<file path="src/rtl/instr_packer.sv">
// Packs decoded MIPS fields (R/I/J) into 32-bit words and streams them, with IM byte addresses, through a small FIFO.
// Optional build macro IPK_SHAMT_EN adds the IPK_shamt_i input (R-format bits [10:6]).
module instr_packer #(
    parameter int          DEPTH     = 4,
    parameter logic [31:0] BASE_ADDR = 32'h0000_3000
) (
    input  logic        IPK_clk_i,
    input  logic        IPK_rst_n_i,
    input  logic [1:0]  IPK_fmt_i,
    input  logic [5:0]  IPK_op_i,
    input  logic [5:0]  IPK_fun_i,
    input  logic [4:0]  IPK_rs_i,
    input  logic [4:0]  IPK_rt_i,
    input  logic [4:0]  IPK_rd_i,
    input  logic [15:0] IPK_imm_i,
    input  logic [25:0] IPK_i26_i,
`ifdef IPK_SHAMT_EN
    input  logic [4:0]  IPK_shamt_i,
`endif
    input  logic        IPK_valid_i,
    output logic        IPK_ready_o,
    output logic [31:0] IPK_instr_o,
    output logic [31:0] IPK_addr_o,
    output logic        IPK_valid_o,
    input  logic        IPK_ready_i,
    output logic        IPK_err_o,
    output logic [15:0] IPK_count_o
);

    localparam int AW = (DEPTH > 1) ? $clog2(DEPTH) : 1;
    localparam logic [AW:0] PTR_ONE = {{AW{1'b0}}, 1'b1};

    typedef enum logic [1:0] {
        FMT_R   = 2'b00,
        FMT_I   = 2'b01,
        FMT_J   = 2'b10,
        FMT_BAD = 2'b11
    } fmt_e;

    logic [31:0] mem_q [DEPTH];
    logic [AW:0] wr_ptr_q, wr_ptr_d;
    logic [AW:0] rd_ptr_q, rd_ptr_d;
    logic [31:0] addr_q, addr_d;
    logic [15:0] count_q, count_d;
    logic        err_q, err_d;

    logic [4:0]  shamt_w;
    logic [31:0] word_w;
    logic        full_w, empty_w, in_fire_w, push_w, pop_w;

`ifdef IPK_SHAMT_EN
    assign shamt_w = IPK_shamt_i;
`else
    assign shamt_w = 5'd0;
`endif

    // Full: same slot index, opposite wrap bit; empty: identical pointers.
    assign full_w  = (wr_ptr_q[AW-1:0] == rd_ptr_q[AW-1:0]) && (wr_ptr_q[AW] != rd_ptr_q[AW]);
    assign empty_w = (wr_ptr_q == rd_ptr_q);

    always_comb begin
        word_w = 32'd0;
        case (fmt_e'(IPK_fmt_i))
            FMT_R:   word_w = {IPK_op_i, IPK_rs_i, IPK_rt_i, IPK_rd_i, shamt_w, IPK_fun_i};
            FMT_I:   word_w = {IPK_op_i, IPK_rs_i, IPK_rt_i, IPK_imm_i};
            FMT_J:   word_w = {IPK_op_i, IPK_i26_i};
            default: word_w = 32'd0;
        endcase

        in_fire_w = IPK_valid_i && !full_w;
        push_w    = in_fire_w && (IPK_fmt_i != FMT_BAD);
        pop_w     = !empty_w && IPK_ready_i;

        wr_ptr_d = push_w ? wr_ptr_q + PTR_ONE : wr_ptr_q;
        rd_ptr_d = pop_w  ? rd_ptr_q + PTR_ONE : rd_ptr_q;
        addr_d   = pop_w  ? addr_q + 32'd4     : addr_q;
        count_d  = pop_w  ? count_q + 16'd1    : count_q;
        err_d    = err_q || (in_fire_w && (IPK_fmt_i == FMT_BAD));
    end

    always_ff @(posedge IPK_clk_i) begin
        if (!IPK_rst_n_i) begin
            wr_ptr_q <= '0;
            rd_ptr_q <= '0;
            addr_q   <= BASE_ADDR;
            count_q  <= 16'd0;
            err_q    <= 1'b0;
        end else begin
            wr_ptr_q <= wr_ptr_d;
            rd_ptr_q <= rd_ptr_d;
            addr_q   <= addr_d;
            count_q  <= count_d;
            err_q    <= err_d;
        end
    end

    // Storage needs no reset: the pointers alone decide what is live.
    always_ff @(posedge IPK_clk_i) begin
        if (push_w) begin
            mem_q[wr_ptr_q[AW-1:0]] <= word_w;
        end
    end

    assign IPK_ready_o = !full_w;
    assign IPK_valid_o = !empty_w;
    assign IPK_instr_o = empty_w ? 32'd0 : mem_q[rd_ptr_q[AW-1:0]];
    assign IPK_addr_o  = addr_q;
    assign IPK_err_o   = err_q;
    assign IPK_count_o = count_q;

endmodule

</file>
<file path="config.mk">
export PLATFORM = ihp-sg13g2
export DESIGN_NAME = instr_packer
export DESIGN_NICKNAME = d
export VERILOG_FILES = /design/src/rtl/instr_packer.sv
export SDC_FILE = /design/constraint.sdc
export NUM_CORES = 1
export LEC_CHECK = 0
export BUFFER_PORTS_ARGS = -buffer_cell sg13g2_buf_1
export CORE_ASPECT_RATIO = 1.5
export CORE_MARGIN = 35
export CORE_UTILIZATION = 40
export DETAILED_ROUTE_END_ITERATION = 6
export PLACE_DENSITY = 0.62
export REMOVE_ABC_BUFFERS = 1
export SYNTH_ARGS = -nofsm -noshare
export SYNTH_HDL_FRONTEND = slang
export SYNTH_SLANG_ARGS = --single-unit
</file>
<file path="constraint.sdc">
create_clock -name IPK_clk_i -period 1.57 [get_ports IPK_clk_i]
set_input_delay 0.3925 -clock IPK_clk_i [delete_from_list [all_inputs] [get_ports IPK_clk_i]]
set_output_delay 0.3925 -clock IPK_clk_i [all_outputs]
set_load 0.05 [all_outputs]
</file>
==> results.py, run 1 <==
metrics = {
    "status": {
        "status": "finished, violations left",
        "violations": "fanout limit, setup timing",
    },
    "floorplanning": {
        "dieArea_mm2": 0.0741,
        "core_area_mm2": 0.0397,
        "die_y_um": 316,
        "nWellTaps": 0,
        "io_pins": 158,
        "die-width_um": 234,
        "row_count": 64,
        "start_util_pct": 40.8,
    },
    "critical_path": {
        "path_buf_inv": 3,
        "endpoint_kind": "output pin",
        "cp_cell_sequence": "xnor2_1 -> and3_2 -> inv_8 -> buf_8 -> and2_1 -> buf_8",
        "critPathLaunchType": "flip-flop",
        "crit_required_ps": 1180,
        "crit_family": "simple AND/OR/NAND/NOR gates",
        "arrival_ps": 1220,
        "worstSetupPathType": "reg -> out",
        "slowest_delay_ps": 200,
        "cp_max_fo": 8,
        "slowest_stage": "dfrbpq_2",
        "worst_path_most_repeated_cell": "buf_8",
    },
    "clock_network": {
        "clock_latency_ps": 370,
        "hold_buffers": 0,
        "cts_num_sinks": 183,
        "root_buffer": "buf_8",
        "htree_levels": 5,
        "cts_tree": "built",
        "cts_made_buffers": 49,
        "clk_pin_slew_ps": 30,
        "cts_max_path_buffers": 3,
    },
    "sta": {
        "drv_fanout": 1,
        "finalHoldViolations": 0,
        "finalSetupViolCount": 32,
        "timing.setup.tns_ps": -1010,
        "period_share_pct": 103,
        "fin_skew_ps": 5.21,
        "slew_headroom_pct": 89.2,
        "setup_ws_ps": -40.9,
        "rsz0062_at_grt": "yes",
        "tightest_slew_ps": 271,
        "fin_crit_ps": 1610,
        "max_freq_mhz": 621,
        "drv_slew": 0,
    },
    "logic_synthesis": {
        "netlist_instances": 846,
        "synth_top_area_share_pct": 55.4,
        "yosysUniqueCellTypes": 32,
        "synth_top_area_cell": "dfrbpq_1",
        "synth_area_per_cell_um2": 19.1,
        "yosysWarnings": 1,
        "synth_seq_cells": 183,
        "synth_most_common_cell": "dfrbpq_1",
        "synth_area_mm2": 0.0162,
        "synth_area_leaders": "dfrbpq_1 (55%), o21ai_1 (7.6%), mux4_1 (7.5%)",
        "yosys-top-cells-count": "dfrbpq_1 (183), nand2_1 (147), o21ai_1 (135)",
        "ys.flop_type": "dfrbpq_1",
        "yosysSeqAreaShare_pct": 55.4,
    },
    "global_route": {
        "grt_max_degree": 17,
        "overflow": 0,
        "grt_pass1_vias": 7316,
        "grt_pass1_wl_mm": 51.0,
        "grt_usage_pct": 6.01,
        "antenna_found_initial": 0,
    },
    "drt": {
        "ant_nets": 0,
        "drt_iter0_markers": 237,
        "viasPerCell": 5.43,
        "routed_wl_mm": 33.6,
        "num_vias": 6994,
        "remaining_drc_errors": 0,
        "routedWlPerCell_um": 26.1,
        "drt_pre_antenna_iters": 4,
    },
    "placed_design": {
        "dpl_cell_area_mm2": 0.0194,
        "placed_cells": 1218,
        "dp_hpwl_mm": 27.1,
        "gp_congestion": 0.546,
        "portBuffers": 155,
    },
    "job": {
        "cap_viol_max_count": 0,
    },
    "pwr": {
        "ir_drop_uv": 9190,
        "p_total_uw": 15000,
        "power.density_mw_per_mm2": 702,
        "leakage_uw": 1.28,
    },
    "cells_and_area": {
        "final_cell_count_no_fill": 1287,
        "antennaDiodeCount": 0,
        "fin_util_pct": 53.8,
        "fin_area_mm2": 0.0214,
        "drive_above_1_share_pct": 12.3,
        "syn2layout_area_growth_pct": 31.9,
        "fin_nets": 1355,
    },
    "worst_hold_path": {
        "min_path_type": "in -> reg",
    },
}
## path summary, 6_finish.rpt
path	from	depth (start not counted)	slack, ps	endpoint
max	rd_ptr_q[0]	6	-40	IPK_instr_o[8]
min	IPK_rst_n_i	2	220	IPK_addr_o[12]
max reg2reg	rd_ptr_q[1]	9	140	mem_q[2][18]
min reg2reg	mem_q[2][5]	2	280	mem_q[2][5]
## layout make-up
class,instances,area (um^2)
flip-flops and latches,183,8980
repair buffers,273,2990
tie cells,185,1340
inverters,8,56.2
multi-input cells,580,6450
fillers,2224,18300
clock buffers,49,1500
clock inverters,9,49.0
## through the flow
step	setup slack, ps	hold slack (ps)
2_1_floorplan	-1220	262
6_report	-40.9	216
5_1_grt	-141	194
3_3_place_gp	-5.33	271
4_1_cts	-101	191
3_5_place_dp	-53.6	276
## sequential cells by signal, summed over array words and instances (netlist names), named ones only
| name | flops |
|---|---|
| IPK_err_o | 1 |
| wr_ptr_q | 3 |
| mem_q | 128 |
| IPK_addr_o | 30 |
| rd_ptr_q | 3 |
| IPK_count_o | 16 |
## layer usage
layer	GRT usage (%)	vias up	wire, um
Metal4	0	0	648
Metal1	-	3814	-
Metal2	14.8	3114	17800
Metal5	0	-	0
Metal3	9.78	66	15200
## report_power, final
part / total, uW / switching (uW) / internal, uW
logic: 2800 / 1360 / 1440
registers: 7700 / 279 / 7420
clock network: 4500 / 1460 / 3040
total: 15000 / 3100 / 11900
## cell usage in the layout (no fill, tap or decap)
cell type,netlist,routed
buf_2,33,31
nor3_1,1,1
nand3_1,21,21
nand4_1,29,29
nand2_1,147,147
mux4_1,32,32
and3_1,6,5
a22oi_1,26,26
buf_1,23,187
xnor2_1,11,11
a21oi_1,3,3
mux2_1,12,12
buf_4,15,6
nor2_2,3,3
tiehi,1,183
buf_16,0,21
or3_1,7,7
a21oi_2,5,5
and2_2,0,5
nor2b_1,1,1
xor2_1,37,37
nand3b_1,1,1
inv_1,7,16
buf_8,2,77
and4_1,3,3
nor4_2,1,1
dfrbpq_2,0,7
nor4_1,3,3
inv_8,0,1
tielo,1,2
nor2_1,49,49
dfrbpq_1,183,176
o21ai_1,135,135
and3_2,0,1
or4_1,3,3
and2_1,44,39
## repair_timing
action	in CTS	in global routing
setup buffers	7	4
resized for setup	35	14
pin swaps	4	5
setup endpoints to repair	54	42
cloned	0	0
## cell families (layout without fill, tap and decap cells)
kind of cell              Yosys count  after routing  synth area share [%]
xor gates and xnor gates           48             48                  4.30
and+or+nand+nor                   319            319                  16.7
muxes                              44             44                  8.87
DFF                               183            183                  55.4
other                               2            185                0.0896
AOI/OAI and AO/OA                 169            169                  9.92
buffers and inverters              81            339                  4.80
Note: power is estimated with default switching activity, not from simulation.
==> run 2: changes to the inputs <==
- CORE_ASPECT_RATIO: 1.5 -> 1.4
==> run 2 against run 1 <==
  * The run still ends with fanout limit, setup timing unresolved
  * Sequential power hardly changed
  * Fmax about the same
  * Cell area barely moved
  * Register-to-register slack gained 20 ps
  * Critical path depth grew 1
  * Via count is 0.24% lower
  * Clock-buffer cell count unchanged
  * Power about the same
  * Largest power group unchanged
==> results.py, run 2 (synthesis gave the netlist of run 1 again) <==
metrics = {
    "clock_network": {
        "cts_max_path_buffers": 3,
        "cts_tree": "built",
        "clock_latency_ps": 370,
        "cts_made_buffers": 49,
        "cts_num_sinks": 183,
        "htree_levels": 5,
        "root_buffer": "buf_8",
        "clk_pin_slew_ps": 30,
    },
    "pwr": {
        "clkPwrFrac_pct": 30.1,
        "ir_drop_uv": 19100,
        "power.density_mw_per_mm2": 703,
        "sw_frac_of_total_pct": 20.7,
        "seq_power_share_pct": 51.3,
        "combPwrFrac_pct": 18.5,
        "leakage_uw": 1.29,
        "p_total_uw": 15000,
        "p_sw_uw": 3110,
        "p_int_uw": 11900,
    },
    "cells_and_area": {
        "antennaDiodeCount": 0,
        "drive_above_1_share_pct": 11.6,
        "largest_reg_flops": 128,
        "syn2layout_area_growth_pct": 31.9,
        "layout_commonest_cell": "buf_1",
        "final_cell_mix": "buf_1 (197), tiehi (183), dfrbpq_1 (175), nand2_1 (147), o21ai_1 (135)",
        "fin_nets": 1356,
        "fin_util_pct": 53.6,
        "fillers": 2185,
        "fin_area_mm2": 0.0214,
    },
    "floorplanning": {
        "die_y_um": 308,
        "core_area_mm2": 0.0398,
        "row_count": 62,
        "nWellTaps": 0,
        "start_util_pct": 40.7,
        "die-width_um": 240,
        "io_pins": 158,
        "dieArea_mm2": 0.0740,
    },
    "sta": {
        "whs_ps": 218,
        "max_freq_mhz": 621,
        "setup_ws_ps": -39.6,
        "period_share_pct": 103,
        "fin_crit_ps": 1610,
        "drv_slew": 0,
        "rsz0062_at_grt": "yes",
        "slew_headroom_pct": 89.0,
        "drv_fanout": 1,
        "timing.setup.tns_ps": -360,
        "finalHoldViolations": 0,
        "tightest_slew_ps": 275,
        "fin_skew_ps": 10.1,
        "finalSetupViolCount": 19,
    },
    "worst_hold_path": {
        "min_path_type": "in -> reg",
    },
    "job": {
        "cap_viol_max_count": 0,
    },
    "global_route": {
        "antenna_found_initial": 0,
        "overflow": 0,
        "grt_pass1_wl_mm": 51.1,
        "grt_max_degree": 17,
        "grt_usage_pct": 5.98,
        "grt_pass1_vias": 7294,
    },
    "critical_path": {
        "r2r_setup_slack_ps": 160,
        "cp_max_fo": 8,
        "critPathLaunchType": "flip-flop",
        "r2r-end": "mem_q[2][26]",
        "endpoint_kind": "output pin",
        "arrival_ps": 1220,
        "crit_start": "rd_ptr_q[1]",
        "reg2reg_depth": 10,
        "critPathCapture": "IPK_instr_o[9]",
        "worstSetupPathType": "reg -> out",
        "crit_required_ps": 1180,
        "reg2reg_from": "rd_ptr_q[1]",
    },
    "drt": {
        "drt_iter0_markers": 219,
        "drt_pre_antenna_iters": 4,
        "num_vias": 6977,
        "routedWlPerCell_um": 26.1,
        "remaining_drc_errors": 0,
        "ant_nets": 0,
        "routed_wl_mm": 33.6,
        "viasPerCell": 5.42,
    },
    "placed_design": {
        "dp_hpwl_mm": 26.8,
        "dpl_cell_area_mm2": 0.0194,
        "portBuffers": 155,
        "gp_congestion": 0.562,
    },
    "status": {
        "status": "finished, violations left",
        "violations": "fanout limit, setup timing",
    },
}
[run 2: cell count changes in the layout (fill, tap and decap cells not counted), sizes merged]
| cell | previous run | this run |
|---|---|---|
| buf | 322 | 323 |
[run 2: metal layers]
metal	GRT usage, %	up-vias	wire length, um
Metal4	0	0	417
Metal3	9.99	60	15500
Metal1	-	3814	-
Metal2	14.4	3103	17700
Metal5	0	-	0
[run 2: power by group through the flow]
stage	Combinational [uW]	Sequential [uW]	Clock [uW]
final	2780	7700	4520
after global routing	3010	7760	4780
after CTS	2790	7710	4600
after detailed placement	2570	7770	0
after global placement	2540	7740	0
after floorplan	1510	7770	0
[run 2: layout make-up]
cell class	instances	area, um^2	share of cell area [%]
sequential	183	8980	42.1
tie	185	1340	6.29
clock inverter	9	49.0	0.229
clock buffer	49	1500	7.04
inverter	8	49.0	0.229
timing repair buffer	274	2980	14.0
multi-input combinational	580	6450	30.2
[run 2: stage by stage]
stage	cells	setup WS, ps
after global placement	1209	80.8
after floorplan	956	-1220
final	1288	-39.6
after CTS	1281	-93.1
after global routing	1288	-127
after detailed placement	1211	42.7
[run 2: worst min path at each step]
stage / slack, ps / start / cells past startpoint / end
4_1_cts: 200 / IPK_rst_n_i / 2 / IPK_addr_o[12]
6_report: 220 / IPK_rst_n_i / 2 / IPK_addr_o[12]
3_3_place_gp: 270 / mem_q[1][24] / 2 / mem_q[1][24]
5_1_grt: 190 / IPK_rst_n_i / 2 / IPK_addr_o[13]
3_5_place_dp: 280 / mem_q[1][1] / 2 / mem_q[1][1]
2_1_floorplan: 260 / mem_q[1][0] / 2 / mem_q[1][0]
[run 2: worst max-delay path, cell delays in order (launching register included)]
cell and delay (ps):
dfrbpq_2 190, xnor2_1 100, and3_2 180, inv_4 60
buf_16 80, buf_16 70, and2_1 80, buf_8 90
[run 2: timing repair]
item,4_1_cts,5_1_grt
setup endpoints to repair,34,33
pin swaps,8,4
cloned,0,0
resized for setup,36,6
hold buffers,0,0
setup buffers,12,7
==> run 3: changes to the inputs <==
- CORE_MARGIN: 35 -> default
- CTS_CLUSTER_DIAMETER: default -> 200
- SETUP_SLACK_MARGIN: default -> 0.4
==> run 3 against run 2 <==
  * The run still ends with fanout limit, setup timing unresolved
  * Sequential power up 0.8%
  * Power up 3.6%
  * First-iteration DRC count up 44%
  * Cell area up 10%
  * Routed wire length down 2.9%
  * Critical path depth down 1
  * Die area down 24%
  * Flip-flop and latch count unchanged
  * Largest cell class unchanged
==> results.py, run 3 (synthesis gave the netlist of run 1 again) <==
metrics = {
    "status": {
        "status": "finished, violations left",
        "violations": "fanout limit, setup timing",
    },
    "placed_design": {
        "portBuffers": 155,
        "dp_hpwl_mm": 24.2,
        "gp_congestion": 0.557,
    },
    "drt": {
        "routedLengthmetal2_mm": 18.9,
        "drt_pre_antenna_iters": 4,
        "remaining_drc_errors": 0,
        "drt_iter0_markers": 315,
        "routedWlPerCell_um": 24.8,
        "wl_metal4_um": 332,
        "metal3_length_mm": 13.4,
        "routed_wl_mm": 32.6,
        "num_vias": 7155,
        "ant_nets": 0,
        "viasPerCell": 5.44,
    },
    "pwr": {
        "power.density_mw_per_mm2": 661,
        "leakage_uw": 1.22,
        "ir_drop_uv": 11600,
    },
    "clock_network": {
        "cts_num_sinks": 183,
        "htree_levels": 5,
        "clk_pin_slew_ps": 30,
        "root_buffer": "buf_8",
        "clock_latency_ps": 370,
        "cts_max_path_buffers": 3,
        "cts_tree": "built",
        "cts_made_buffers": 49,
    },
    "worst_hold_path": {
        "min_path_type": "in -> reg",
        "holdPathEnd": "IPK_addr_o[12]",
        "worstHoldStart": "IPK_rst_n_i",
        "hold_depth": 2,
    },
    "cells_and_area": {
        "antennaDiodeCount": 0,
        "largest_reg_flops": 128,
        "fin_util_pct": 59.2,
        "syn2layout_area_growth_pct": 45.2,
        "fin_nets": 1383,
        "layout_commonest_cell": "tiehi",
        "final_cell_mix": "tiehi (183), buf_1 (171), dfrbpq_1 (167), o21ai_1 (135), buf_8 (107)",
        "drive_above_1_share_pct": 22.8,
    },
    "floorplanning": {
        "die_y_um": 273,
        "core_area_mm2": 0.0397,
        "row_count": 62,
        "io_pins": 158,
        "dieArea_mm2": 0.0560,
        "nWellTaps": 0,
        "start_util_pct": 40.8,
        "die-width_um": 205,
    },
    "sta": {
        "fin_skew_ps": 3.97,
        "drv_fanout": 1,
        "slew_headroom_pct": 88.8,
        "drv_slew": 0,
        "rsz0062_at_grt": "yes",
        "period_share_pct": 102,
        "fin_crit_ps": 1610,
        "whs_ps": 212,
        "setup_ws_ps": -38.4,
        "tightest_slew_ps": 281,
        "finalSetupViolCount": 31,
        "max_freq_mhz": 622,
        "finalHoldViolations": 0,
    },
    "global_route": {
        "antenna_found_initial": 0,
        "grt_max_degree": 17,
        "grt_usage_pct": 7.81,
        "grt_pass1_wl_mm": 50.4,
        "grt_pass1_vias": 7525,
        "overflow": 0,
    },
    "critical_path": {
        "cp_max_fo": 8,
        "reg2reg_depth": 13,
        "arrival_ps": 1220,
        "crit_required_ps": 1180,
        "r2r-end": "IPK_count_o[5]",
        "worstSetupPathType": "reg -> out",
        "critPathLaunchType": "flip-flop",
        "r2r_setup_slack_ps": 90,
        "endpoint_kind": "output pin",
        "reg2reg_from": "rd_ptr_q[0]",
    },
    "job": {
        "cap_viol_max_count": 0,
    },
}
run 3: routing by layer:
metal	track usage, %	vias up	part of all wire [%]
Metal1	-	3873	-
Metal5	0	-	0
Metal2	20.4	3218	58
Metal4	0	0	1.0
Metal3	11.7	64	41
run 3: cell type report:
type / instances / area [um^2]
Inverter: 8 / 56.2
Sequential cell: 183 / 8990
Clock buffer: 49 / 1500
Fill cell: 1985 / 16200
Multi-Input combinational cell: 580 / 6770
Tie cell: 185 / 1340
Timing Repair Buffer: 301 / 4790
Clock inverter: 9 / 49.0
run 3: worst max-delay path: stages (launching register included):
cell and delay, ps:
dfrbpq_2 190, xnor2_1 90, and3_2 200, inv_8 80, buf_8 90, and2_1 90
buf_8 100
run 3: per-stage QoR:
| step | cells | total power, uW | instance area [um^2] | worst slack, ps | TNS (ps) |
|---|---|---|---|---|---|
| 5_1_grt | 1315 | 16100 | 23500 | -135 | -4140 |
| 3_3_place_gp | 1211 | 10300 | 19400 | 15.2 | 0 |
| 3_5_place_dp | 1211 | 10300 | 19400 | -2.01 | -2.01 |
| 4_1_cts | 1304 | 15500 | 22800 | -83.9 | -2340 |
| 2_1_floorplan | 956 | 9270 | 16800 | -1220 | -142130 |
| 6_report | 1315 | 15500 | 23500 | -38.4 | -829 |
run 3: what timing repair did:
action,4_1_cts,5_1_grt
pin swaps,19,14
endpoints found under the setup margin,259,261
gates resized for setup,234,84
endpoints found under the hold margin,0,0
hold buffers,0,0
setup buffers,35,11
run 3: worst max-delay path by stage:
stage	from	end	cells after the start
2_1_floorplan	wr_ptr_q[1]	mem_q[0][30]	4
3_3_place_gp	IPK_fmt_i[1]	mem_q[2][25]	7
3_5_place_dp	IPK_fmt_i[1]	mem_q[3][21]	7
4_1_cts	rd_ptr_q[0]	IPK_instr_o[23]	6
5_1_grt	wr_ptr_q[1]	IPK_instr_o[15]	6
6_report	rd_ptr_q[0]	IPK_instr_o[26]	6
run 3: where the power goes:
group / total (uW) / switching [uW] / internal [uW]
logic: 3280 / 1450 / 1830
registers: 7760 / 334 / 7430
clock network: 4500 / 1460 / 3040
